**src/rtl/traffic_phase_controller_pkg.sv**
```systemverilog
// Shared phase encoding, light codes and duration helpers for traffic_phase_controller.
// The WALK phase only exists when PED_WALK_EN is defined.
package tlc_pkg;

    typedef enum logic [2:0] {
        INIT_RED,
        NS_GREEN,
        NS_YELLOW,
        RED_A,
        EW_GREEN,
        EW_YELLOW,
        RED_B
`ifdef PED_WALK_EN
        , WALK
`endif
    } phase_t;

    localparam logic [2:0] LIGHT_RED    = 3'b100;
    localparam logic [2:0] LIGHT_YELLOW = 3'b010;
    localparam logic [2:0] LIGHT_GREEN  = 3'b001;

    function automatic int max4(input int a, input int b, input int c, input int d);
        int m;
        m = a;
        if (b > m) m = b;
        if (c > m) m = c;
        if (d > m) m = d;
        return m;
    endfunction

    // Clearance phases (and anything unlisted) fall back to the all-red duration.
    function automatic int phase_duration(input phase_t p, input int t_green,
                                          input int t_yellow, input int t_allred);
        case (p)
            NS_GREEN, EW_GREEN:   return t_green;
            NS_YELLOW, EW_YELLOW: return t_yellow;
            default:              return t_allred;
        endcase
    endfunction

endpackage

```
**src/rtl/traffic_phase_controller.sv**
```systemverilog
// Traffic-light phase sequencer that loads an external down-counter timer per phase.
// Define PED_WALK_EN to add the latched pedestrian WALK phase after the all-red clearances.
module traffic_phase_controller
    import tlc_pkg::*;
#(
    parameter int T_GREEN  = 10,
    parameter int T_YELLOW = 3,
    parameter int T_ALLRED = 2,
    parameter int T_WALK   = 8,
    parameter int TW       = $clog2(max4(T_GREEN, T_YELLOW, T_ALLRED, T_WALK)) + 1
) (
    input  logic          clk,
    input  logic          rstn,
    input  logic          timer_done,
    input  logic          ped_req,
    output logic          timer_load,
    output logic [TW-1:0] timer_value,
    output logic [2:0]    ns_light,
    output logic [2:0]    ew_light,
    output logic          ped_walk
);

    phase_t        state_q, state_d;
    logic          started_q, started_d;
    logic          timer_load_q, timer_load_d;
    logic [TW-1:0] timer_value_q, timer_value_d;
    logic          advance;

`ifdef PED_WALK_EN
    logic ped_pending_q, ped_pending_d;
    logic walk_to_ew_q, walk_to_ew_d;
`else
    logic unused_ped_req;
    assign unused_ped_req = ped_req;
`endif

    // A done pulse only counts once the current phase's load has been issued and retired.
    assign advance = started_q && !timer_load_q && timer_done;

    always_ff @(posedge clk or negedge rstn) begin
        if (!rstn) begin
            state_q       <= INIT_RED;
            started_q     <= 1'b0;
            timer_load_q  <= 1'b0;
            timer_value_q <= '0;
`ifdef PED_WALK_EN
            ped_pending_q <= 1'b0;
            walk_to_ew_q  <= 1'b0;
`endif
        end else begin
            state_q       <= state_d;
            started_q     <= started_d;
            timer_load_q  <= timer_load_d;
            timer_value_q <= timer_value_d;
`ifdef PED_WALK_EN
            ped_pending_q <= ped_pending_d;
            walk_to_ew_q  <= walk_to_ew_d;
`endif
        end
    end

    always_comb begin
        state_d       = state_q;
        started_d     = 1'b1;
        timer_load_d  = 1'b0;
        timer_value_d = timer_value_q;
`ifdef PED_WALK_EN
        ped_pending_d = ped_pending_q;
        walk_to_ew_d  = walk_to_ew_q;
`endif

        if (!started_q) begin
            timer_load_d  = 1'b1;
            timer_value_d = TW'(phase_duration(state_q, T_GREEN, T_YELLOW, T_ALLRED));
        end else if (advance) begin
            case (state_q)
                INIT_RED:  state_d = NS_GREEN;
                NS_GREEN:  state_d = NS_YELLOW;
                NS_YELLOW: state_d = RED_A;
                RED_A:     state_d = EW_GREEN;
                EW_GREEN:  state_d = EW_YELLOW;
                EW_YELLOW: state_d = RED_B;
                RED_B:     state_d = NS_GREEN;
`ifdef PED_WALK_EN
                WALK:      state_d = walk_to_ew_q ? EW_GREEN : NS_GREEN;
`endif
                default:   state_d = INIT_RED;
            endcase
`ifdef PED_WALK_EN
            if ((state_q == RED_A || state_q == RED_B) && ped_pending_q) begin
                walk_to_ew_d  = (state_q == RED_A);
                state_d       = WALK;
                ped_pending_d = 1'b0;
            end
`endif
            timer_load_d  = 1'b1;
            timer_value_d = TW'(phase_duration(state_d, T_GREEN, T_YELLOW, T_ALLRED));
`ifdef PED_WALK_EN
            if (state_d == WALK) timer_value_d = TW'(T_WALK);
`endif
        end

`ifdef PED_WALK_EN
        // Placed last so a request arriving on the WALK entry edge is kept for the next clearance.
        if (ped_req) ped_pending_d = 1'b1;
`endif
    end

    assign timer_load  = timer_load_q;
    assign timer_value = timer_value_q;

    always_comb begin
        ns_light = LIGHT_RED;
        ew_light = LIGHT_RED;
        case (state_q)
            NS_GREEN:  ns_light = LIGHT_GREEN;
            NS_YELLOW: ns_light = LIGHT_YELLOW;
            EW_GREEN:  ew_light = LIGHT_GREEN;
            EW_YELLOW: ew_light = LIGHT_YELLOW;
            default: begin
                ns_light = LIGHT_RED;
                ew_light = LIGHT_RED;
            end
        endcase
    end

`ifdef PED_WALK_EN
    assign ped_walk = (state_q == WALK);
`else
    assign ped_walk = 1'b0;
`endif

endmodule
```
**config.mk**
```make
export PLATFORM = ihp-sg13g2
export DESIGN_NAME = traffic_phase_controller
export DESIGN_NICKNAME = d
export VERILOG_FILES = /design/src/rtl/traffic_phase_controller_pkg.sv /design/src/rtl/traffic_phase_controller.sv
export SDC_FILE = /design/constraint.sdc
export NUM_CORES = 1
export LEC_CHECK = 0
export ABC_AREA = 1
export BUFFER_PORTS_ARGS = -buffer_cell sg13g2_buf_1
export CAP_MARGIN = 10
export CORE_AREA = 20 20 83 86
export CTS_CLUSTER_DIAMETER = 120
export CTS_CLUSTER_SIZE = 8
export DETAILED_ROUTE_END_ITERATION = 16
export DIE_AREA = 0 0 103 106
export SYNTH_ARGS = -nofsm -noshare
export SYNTH_HDL_FRONTEND = slang
export SYNTH_SLANG_ARGS = --single-unit
```
**constraint.sdc**
```tcl
create_clock -name clk -period 1.5 [get_ports clk]
set_input_delay 0.075 -clock clk [delete_from_list [all_inputs] [get_ports clk]]
set_output_delay 0.075 -clock clk [all_outputs]
set_load 0.005 [all_outputs]
```
* Word level (Yosys, flattened, before mapping) *
Cells that the tools add are included.

storage, ports and cells
  logic and storage cells = 36
  bits in registers = 10
  output and inout bits = 13

cells by class
  reductions and logical operators = 10
  equal/unequal tests = 11
  muxes and demuxes = 11

operator list
  kind                  number
  $pmux W3 S6           1
  $pmux W4 S2           2
  $eq A3 B3 Y1 const B  5
  $pmux W3 S2           2
  $mux W5               2
  $reduce_or A2 Y1      5
  $eq A3 B2 Y1 const B  3
  $eq A3 B1 Y1 const B  2
  $mux W3               2
  $logic_not A3 Y1      1
  $logic_and A1 B1 Y1   2
  $mux W1               2
  $ne A2 B1 Y1 const B  1
  $reduce_and A2 Y1     1
  $logic_not A1 Y1      1

* Depth between registers and ports, before layout *
Gate-level depths: netlist of run 1.

  word-level depth = 10
  mapped depth = 6
  gate-level depth less buffers = 6

* Least setup slack after synthesis of run 1 *
OpenSTA, ideal clock, no wires.

  path type = register to register
  start = register started_q
  end = register state_q[2]
  stages on the path, launching flop included = 5
  setup time = 0.120 ns
  setup slack = 0.814 ns
  required time = 1.380 ns
  arrival time = 0.566 ns
  path buffers = 0
  period minus slack after synthesis = 0.686 ns
  cell sequence = dfrbpq_1 inv_4 nor3_2 a21oi_1 nand2b_1

between the ends
  longest elaborated chain between the ends = 3

RTL lines
  element                            RTL line                        source
  start: declaration                 traffic_phase_controller.sv:24  logic started_q, started_d;
  start signal: assignment           traffic_phase_controller.sv:52  started_q <= started_d;
  $logic_and A1 B1 Y1 (2 in series)  traffic_phase_controller.sv:38  assign advance = started_q && !timer_load_q && timer_done;
  $reduce_and A2 Y1 (no line) (*)    -
  end signal: assignment             traffic_phase_controller.sv:51  state_q <= state_d;
  end: declaration                   traffic_phase_controller.sv:23  phase_t state_q, state_d;

Mark *: on every way between the ends. The rest lies on a longest branch, timed or not.
A chain may end at the register's enable or synchronous reset.

* Worst setup path after layout of run 1 *
  start = register state_q[0]
  end = output ns_light[2]

between the ends
  longest elaborated chain between the ends = 2
  elaborated cells on any way between the ends = 3
  classes of those cells = eq/ne (2); mux (1)

RTL lines
  element                                       RTL line                         source
  $eq A3 B2 Y1 or $eq A3 B1 Y1 (tied branches)  traffic_phase_controller.sv:115  case (state_q)
  $pmux W3 S2 (*)                               traffic_phase_controller.sv:115
  end: declaration                              traffic_phase_controller.sv:18   output logic [2:0] ns_light,

Marks and branches as above.

==> flow_metrics.env, run 1 <==
export IMPL_drtIter0Drc=40
export IMPL_max_freq_mhz=1160
export IMPL_cts_tree="done"
export IMPL_cap_violations=0
export IMPL_nets=71
export IMPL_cts_resized_gates=0
export IMPL_worstPathArrival_ns=0.79
export IMPL_antenna_found_initial=0
export IMPL_io_pins=17
export IMPL_skew_ns=0.000887
export IMPL_power_density_nw_per_um2=803
export IMPL_final_antenna_net_count=0
export IMPL_synth_avg_cell_area_sq_um=14.8
export IMPL_critical_path_class="reg -> out"
export IMPL_synth_seq_area_share_pct=51.9
export IMPL_yosys_warnings=1
export IMPL_wire_per_inst_microns=19.9
export IMPL_cts_hold_buf=0
export IMPL_tns_ns=0
export IMPL_h_tree_depth=1
export IMPL_regToRegSetupSlack_ns=0.72
export IMPL_synthSimpleGateAreaFrac_pct=26.9
export IMPL_drt_pass1_iter_count=4
export IMPL_cts_buffers=3
export IMPL_setup_viol=0
export IMPL_drv_fanout=0
export IMPL_min_from="timer_done"
export IMPL_avgViaCountPerCell=4.85
export IMPL_period_share_pct=57.7
export IMPL_finalCriticalPeriod_ns=0.865
export IMPL_synth_comb_area_leader="simple AND/OR/NAND/NOR gates"
export IMPL_fin_cells=65
export IMPL_tap_cells=0
export IMPL_clk_latency_ns=0.14
export IMPL_clkTransAtPathRegs_ns=0.04
export IMPL_gp_congestion=0.485
export IMPL_route_final_wire_length_mm=1.30
export IMPL_synth_xor_area_share_pct=1.92
export IMPL_worstPathMaxFanout=5
export IMPL_place_inst=62
export IMPL_end_kind="output port"
export IMPL_dp_hpwl_mm=1.12
export IMPL_reg2reg_depth=4
export IMPL_worstSetupStartpointType="flop"
export IMPL_core_sq_um=3770
export IMPL_slew_violations=0
export IMPL_hold_depth=3
export IMPL_ys_ff_latch=8
export IMPL_grt_overflow=0
export IMPL_synth_cells=51
export IMPL_synth_area_sq_um=755
export IMPL_die_height_microns=106
export IMPL_antenna_cells=0
export IMPL_status="finished clean"
export IMPL_dieWidth_microns=103
export IMPL_layout_drive_gt1_share_pct=13.8
export IMPL_grt_pass1_vias=348
export IMPL_rsz0062_at_grt="no"
export IMPL_start_util_pct=20.0
export IMPL_route_detailed_drc=0
export IMPL_ir_drop_uv=4870
export IMPL_synth_compound_area_share_pct=6.01
export IMPL_p_leak_nw=183
export IMPL_rr_startpoint="started_q"
export IMPL_grt_pass1_wl_mm=2.15
export IMPL_num_vias=315
export IMPL_grt_max_degree=9
export IMPL_port_buffers=12
export IMPL_grtUsageTotal_pct=1.93
export IMPL_required_ns=1.42
export IMPL_clock_path_buffers=2
export IMPL_clock_root_buffer="buf_2"
export IMPL_postCtsSetupBuffers=0
export IMPL_row_count=16
export IMPL_whs_endpoint="timer_load"
export IMPL_hold_violations=0
export IMPL_hp_class="in -> reg"
export IMPL_area_growth_pct=14.2
export IMPL_dieArea_sq_um=10900
export IMPL_ys_types=17
export IMPL_maxSlewHeadroom_pct=90.8
export IMPL_cts_sinks=8
export IMPL_r2r_end="state_q[2]"
export IMPL_worst_pin_slew_ns=0.230
export IMPL_synthMuxAreaShare_pct=0
placed cells by master (no fill, tap or decap), drive strengths merged:
cell / count
nand2b: 2
buf: 15
a21oi: 3
nand2: 8
inv: 9
nor3: 2
xnor2: 1
tielo: 3
nand4: 1
tiehi: 1
dfrbpq: 8
o21ai: 2
nand3: 5
nor2: 4
nor2b: 1
per-stage QoR:
| stage | hold WS, ns | total power, mW | setup WS, ns | utilization, % | area (sq um) |
|---|---|---|---|---|---|
| 4_1_cts | 0.148 | 0.704 | 0.620 | 22.8 | 862 |
| 2_1_floorplan | 0.172 | 0.539 | 0.814 | - | 769 |
| 5_1_grt | 0.159 | 0.745 | 0.529 | 22.8 | 862 |
| 3_5_place_dp | 0.274 | 0.624 | 0.729 | 22.1 | 835 |
| 6_report | 0.151 | 0.692 | 0.635 | 22.8 | 862 |
| 3_3_place_gp | 0.270 | 0.618 | 0.759 | 22.1 | 835 |
cells by family after synthesis:
| family | Yosys count |
|---|---|
| XOR/XNOR | 1 |
| other | 2 |
| flip-flops | 8 |
| AO/OA/AOI/OAI | 5 |
| buffers and inverters | 12 |
| AND/OR/NAND/NOR | 23 |
layer usage:
layer   routed length (microns)  GRT usage, %  vias to the layer above
Metal2                      624          4.23                      125
Metal1                        -             -                      186
Metal4                       18             0                        0
Metal5                        0             0                        -
Metal3                      653          3.55                        4
cells in the mapped netlist:
| cell | count | share of area, % |
|---|---|---|
| nand3_1 | 5 | 6.0 |
| inv_2 | 2 | 1.9 |
| a21oi_1 | 3 | 3.6 |
| tielo | 1 | 0.96 |
| o21ai_1 | 2 | 2.4 |
| nand2_1 | 8 | 7.7 |
| xnor2_1 | 1 | 1.9 |
| inv_1 | 5 | 3.6 |
| dfrbpq_1 | 8 | 52 |
| nand2b_1 | 2 | 2.4 |
| nor2_1 | 4 | 3.8 |
| nor3_2 | 2 | 4.3 |
| buf_1 | 3 | 2.9 |
| tiehi | 1 | 0.96 |
| nand4_1 | 1 | 1.4 |
| inv_4 | 2 | 2.9 |
| nor2b_1 | 1 | 1.2 |
registers in the layout (all words and copies together), names as in the netlist:
signal,cells
state_q,3
timer_value,3
started_q,1
timer_load,1
power by group:
part | switching, mW | total [mW] | internal (mW)
Combinational | 0.113 | 0.196 | 0.0833
Sequential | 0.0449 | 0.417 | 0.373
Clock | 0.0396 | 0.0791 | 0.0394
cell type report:
type                    instances  area [sq um]
fillers                       275          2910
flip-flops and latches          8           392
multi-input cells              29           263
repair buffers                 12          87.1
inverters                       9          63.5
tie cells                       4          29.0
clock buffers                   3          27.2
worst max-delay path, cell delays in order (launching register included):
cell and delay, ns:
dfrbpq_1 0.24, inv_2 0.07, nor2_1 0.09, nand2_1 0.09
inv_1 0.05, nor2_1 0.03, buf_1 0.08
worst max path at each step:
stage / to / cells after the start / startpoint
3_5_place_dp: state_q[2] / 4 / started_q
4_1_cts: ns_light[2] / 6 / state_q[0]
2_1_floorplan: state_q[2] / 4 / started_q
3_3_place_gp: timer_value[3] / 6 / state_q[0]
5_1_grt: ns_light[2] / 6 / state_q[0]
6_report: ns_light[2] / 6 / state_q[0]
Note: power is estimated with default switching activity, not from simulation.
==> run 2: changes to the inputs <==
- clock period: 1.5 -> 0.9 ns (I/O delays scaled with it)
==> run 2 against run 1 <==
- global-route usage did not move
- clock skew hardly changed
- sequential share of layout area increased by 0.11 points
- setup slack worse by 0.53 ns
- combinational power grew 67%
- register-to-register slack lost 0.60 ns
- non-clock buffer count is the same
- first-iteration DRC count fell by 50%
- flip-flop and latch count stayed put
- total power is 68% higher
- highest routed layer unchanged
==> flow_metrics.env, run 2 (synthesized netlist as in run 1, its figures left out) <==
export IMPL_power_density_nw_per_um2=1340
export IMPL_use_metal2_pct=4.23
export IMPL_start_util_pct=20.0
export IMPL_tap_cells=0
export IMPL_hold_depth=3
export IMPL_skew_ns=0.000879
export IMPL_finalCriticalPeriod_ns=0.797
export IMPL_grt_overflow=0
export IMPL_clock_root_buffer="buf_2"
export IMPL_tns_ns=0
export IMPL_die_height_microns=106
export IMPL_port_buffers=12
export IMPL_h_tree_depth=1
export IMPL_final_cell_mix="buf_1, nand2_1, dfrbpq_1, nand3_1, inv_1"
export IMPL_layout_setup_ws_ns=0.103
export IMPL_rr_startpoint="started_q"
export IMPL_grt_pass1_vias=348
export IMPL_rsz0062_at_grt="no"
export IMPL_layout_drive_gt1_share_pct=15.4
export IMPL_place_area_sq_um=835
export IMPL_dieWidth_microns=103
export IMPL_clock_path_buffers=2
export IMPL_hold_violations=0
export IMPL_drtIter0Drc=20
export IMPL_cpMostUsedCell="nor2_1"
export IMPL_route_detailed_drc=0
export IMPL_worstPathMaxFanout=5
export IMPL_p_seq_share_pct=60.4
export IMPL_p_comb_share_pct=28.2
export IMPL_worst_pin_slew_ns=0.231
export IMPL_swShare_pct=28.5
export IMPL_r2r_end="state_q[2]"
export IMPL_worstSetupStartpointType="flop"
export IMPL_dieArea_sq_um=10900
export IMPL_use_metal4_pct=0
export IMPL_drv_fanout=0
export IMPL_antenna_cells=0
export IMPL_dp_hpwl_mm=1.12
export IMPL_grt_pass1_wl_mm=2.15
export IMPL_period_share_pct=88.6
export IMPL_maxSlewHeadroom_pct=90.8
export IMPL_p_leak_nw=183
export IMPL_metal3_usage_pct=3.55
export IMPL_core_sq_um=3770
export IMPL_required_ns=0.85
export IMPL_final_antenna_net_count=0
export IMPL_num_vias=315
export IMPL_max_freq_mhz=1250
export IMPL_gp_congestion=0.485
export IMPL_wire_per_inst_microns=20.2
export IMPL_hp_class="in -> reg"
export IMPL_nets=71
export IMPL_whs_endpoint="timer_load"
export IMPL_critPathMaxStageDelay_ns=0.22
export IMPL_avgViaCountPerCell=4.85
export IMPL_reg2reg_depth=4
export IMPL_pre_cts_slack_ns=0.129
export IMPL_postCtsSetupBuffers=0
export IMPL_cts_sinks=8
export IMPL_cp_cell_sequence="inv_2 > nor2_1 > nand2_1 > inv_1 > nor2_1 > buf_1"
export IMPL_slowest_stage="dfrbpq_2"
export IMPL_finalInstanceArea_sq_um=864
export IMPL_intPower_mw=0.830
export IMPL_clkTransAtPathRegs_ns=0.04
export IMPL_p_clk_share_pct=11.4
export IMPL_area_growth_pct=14.4
export IMPL_grtUsageTotal_pct=1.93
export IMPL_drt_pass1_iter_count=4
export IMPL_io_pins=17
export IMPL_worstPathArrival_ns=0.75
export IMPL_route_final_wire_length_mm=1.31
export IMPL_busiest_layer="Metal2"
export IMPL_cts_tree="done"
export IMPL_final_common_cell="buf_1"
export IMPL_cts_buffers=3
export IMPL_regToRegSetupSlack_ns=0.12
export IMPL_setup_viol=0
export IMPL_status="finished clean"
export IMPL_clk_latency_ns=0.14
export IMPL_row_count=16
export IMPL_antenna_found_initial=0
export IMPL_total_power_mw=1.16
export IMPL_ir_drop_uv=8120
export IMPL_p_sw_mw=0.330
export IMPL_cap_violations=0
export IMPL_critical_path_class="reg -> out"
export IMPL_min_from="timer_done"
export IMPL_end_kind="output port"
export IMPL_grt_max_degree=9
export IMPL_slew_violations=0
run 2: changes by cell type in the layout (fill, tap and decap cells not counted):
cell      before  now
dfrbpq_1       8    7
dfrbpq_2       0    1
run 2: final cells by class:
cell class                      count  area (sq um)
Tie cell                            4          29.0
Timing Repair Buffer               12          87.1
Multi-Input combinational cell     29           263
Inverter                            9          63.5
Sequential cell                     8           394
Fill cell                         276          2910
Clock buffer                        3          27.2
run 2: metal layers:
layer / wire, microns / up-vias
Metal2: 638 / 125
Metal4: 18 / 0
Metal5: 0 / -
Metal3: 653 / 4
Metal1: - / 186
run 2: power groups by stage:
stage	clock network [mW]	registers [mW]	logic [mW]
global placement	0	0.695	0.335
CTS	0.137	0.696	0.340
floorplan	0	0.689	0.209
global route	0.148	0.709	0.388
finish	0.132	0.701	0.328
detailed placement	0	0.702	0.337
run 2: how the worst max path moves through the flow:
stage                     from        endpoint  slack (ns)  depth (start not counted)
floorplan            started_q      state_q[2]        0.21                          4
CTS                 state_q[0]     ns_light[2]        0.05                          6
global placement    state_q[0]  timer_value[3]        0.16                          6
global route        state_q[0]     ns_light[2]        0.01                          6
detailed placement   started_q      state_q[2]        0.13                          4
finish              state_q[0]     ns_light[2]        0.10                          6
run 2: through the flow:
stage	cells	util (%)	hold slack, ns
after floorplan	53	-	0.142
after global placement	62	22.1	0.270
after detailed placement	62	22.1	0.274
after CTS	65	22.8	0.118
after global routing	65	22.9	0.129
final	65	22.9	0.121
run 2: worst max-delay path, delay by kind of cell (launching register included):
kind,cells,cell delay [ns]
flops,1,0.22
simple gates,3,0.20
buf+inv,3,0.19
run 2: timing repair:
action | CTS | global route
resized for setup | 0 | 1
hold buffers | 0 | 0
endpoints found under the setup margin | 0 | 2
hold endpoints to repair | 0 | 0
==> run 3: changes to the inputs <==
- ABC_CLOCK_PERIOD_IN_PS: default -> 900
- PLACE_DENSITY: default -> 0.48
==> run 3 against run 2 <==
- hold slack got worse by 0.0023 ns
- sequential share of layout area decreased by 0.19 points
- clock power increased by 8%
- setup slack got worse by 0.0079 ns
- total power increased by 1.3%
- routed wire length increased by 7.1%
- first-iteration DRC count increased by 130%
- combinational power increased by 2%
- highest routed layer unchanged
==> flow_metrics.env, run 3 (synthesized netlist as in run 1, its figures left out) <==
export IMPL_power_density_nw_per_um2=1360
export IMPL_grtUsageTotal_pct=2.11
export IMPL_cpMostUsedCell="nor2_1"
export IMPL_worstPathMaxFanout=5
export IMPL_cp_cell_sequence="inv_2 > nor2_1 > nand2_2 > inv_1 > nor2_1 > buf_1"
export IMPL_regArea_sq_um=394
export IMPL_cts_sinks=8
export IMPL_wl_metal3_microns=886
export IMPL_row_count=16
export IMPL_maxSlewHeadroom_pct=90.8
export IMPL_grt_overflow=0
export IMPL_cap_violations=0
export IMPL_postCtsSetupBuffers=0
export IMPL_core_sq_um=3770
export IMPL_hold_depth=3
export IMPL_setup_viol=0
export IMPL_ir_drop_uv=6090
export IMPL_slowest_stage="dfrbpq_2"
export IMPL_fin_cells=65
export IMPL_critical_path_class="reg -> out"
export IMPL_end_kind="output port"
export IMPL_min_from="timer_done"
export IMPL_h_tree_depth=1
export IMPL_final_antenna_net_count=0
export IMPL_route_detailed_drc=0
export IMPL_grt_pass1_wl_mm=2.29
export IMPL_worstSetupStartpointType="flop"
export IMPL_grt_max_degree=9
export IMPL_hold_violations=0
export IMPL_cts_resized_gates=0
export IMPL_regToRegSetupSlack_ns=0.12
export IMPL_critPathMaxStageDelay_ns=0.22
export IMPL_worst_pin_slew_ns=0.230
export IMPL_skew_ns=0.00320
export IMPL_layout_drive_gt1_share_pct=16.9
export IMPL_io_pins=17
export IMPL_cts_hold_buf=0
export IMPL_layout_setup_ws_ns=0.0947
export IMPL_rr_startpoint="started_q"
export IMPL_dieArea_sq_um=10900
export IMPL_metal2_length_microns=501
export IMPL_drtIter0Drc=45
export IMPL_worstPathArrival_ns=0.76
export IMPL_slew_violations=0
export IMPL_clock_path_buffers=2
export IMPL_pre_cts_slack_ns=0.131
export IMPL_dieWidth_microns=103
export IMPL_grt_pass1_vias=370
export IMPL_route_final_wire_length_mm=1.40
export IMPL_rsz0062_at_grt="no"
export IMPL_cts_tree="done"
export IMPL_tns_ns=0
export IMPL_final_core_util_pct=23.0
export IMPL_drv_fanout=0
export IMPL_hp_class="in -> reg"
export IMPL_die_height_microns=106
export IMPL_wl_metal4_microns=15
export IMPL_finalCriticalPeriod_ns=0.805
export IMPL_gp_congestion=0.512
export IMPL_wire_per_inst_microns=21.6
export IMPL_dp_hpwl_mm=1.14
export IMPL_tap_cells=0
export IMPL_clkTransAtPathRegs_ns=0.05
export IMPL_reg2reg_depth=4
export IMPL_clock_root_buffer="buf_2"
export IMPL_clk_latency_ns=0.15
export IMPL_nets=71
export IMPL_final_cell_mix="buf_1, nand2_1, dfrbpq_1, nand3_1, inv_1"
export IMPL_r2r_end="state_q[2]"
export IMPL_place_inst=62
export IMPL_area_growth_pct=14.9
export IMPL_start_util_pct=20.0
export IMPL_final_common_cell="buf_1"
export IMPL_avgViaCountPerCell=5.23
export IMPL_required_ns=0.85
export IMPL_antenna_found_initial=0
export IMPL_drt_pass1_iter_count=2
export IMPL_fin_hold_ws_ns=0.119
export IMPL_num_vias=340
export IMPL_period_share_pct=89.5
export IMPL_p_leak_nw=183
export IMPL_multiInputGateArea_sq_um=267
export IMPL_place_area_sq_um=835
export IMPL_status="finished clean"
export IMPL_whs_endpoint="timer_load"
export IMPL_fillerInstances=271
export IMPL_finalInstanceArea_sq_um=867
export IMPL_total_power_mw=1.18
export IMPL_port_buffers=12
export IMPL_antenna_cells=0
export IMPL_cts_buffers=3
export IMPL_max_freq_mhz=1240
-- run 3: changes by cell type in the layout (fill, tap and decap cells not counted) --
cell	change
nand2_1	-1
nand2_2	+1
-- run 3: cell type report --
class,count,area share (%)
sequential,8,45.4
multi-input combinational,29,30.8
timing repair buffer,12,10.0
inverter,9,7.32
tie,4,3.35
clock buffer,3,3.14
-- run 3: how the worst max path moves through the flow --
| stage | startpoint | end | slack (ns) | cells past startpoint |
|---|---|---|---|---|
| after floorplan | started_q | state_q[2] | 0.21 | 4 |
| after global placement | started_q | state_q[2] | 0.14 | 4 |
| after detailed placement | started_q | state_q[2] | 0.13 | 4 |
| after CTS | state_q[0] | ns_light[2] | 0.02 | 6 |
| after global routing | state_q[0] | ns_light[2] | 0.01 | 6 |
| final | state_q[0] | ns_light[2] | 0.09 | 6 |
-- run 3: routing by layer --
layer   vias to the layer above  part of all wire (%)  GRT usage (%)
Metal1                      187                     -              -
Metal2                      148                    36           3.86
Metal3                        5                    63           4.44
Metal4                        0                   1.1              0
Metal5                        -                     0              0
-- run 3: critical path, delay by kind of cell, from the launching register on --
kind	cells	cell delay (ns)
flip-flops	1	0.22
AND/OR/NAND/NOR	3	0.21
buffers and inverters	3	0.19
-- run 3: report_power, final --
part / total (mW) / internal [mW] / switching [mW]
registers: 0.698 / 0.624 / 0.0732
clock network: 0.143 / 0.0659 / 0.0767
logic: 0.335 / 0.141 / 0.195
total: 1.18 / 0.831 / 0.345
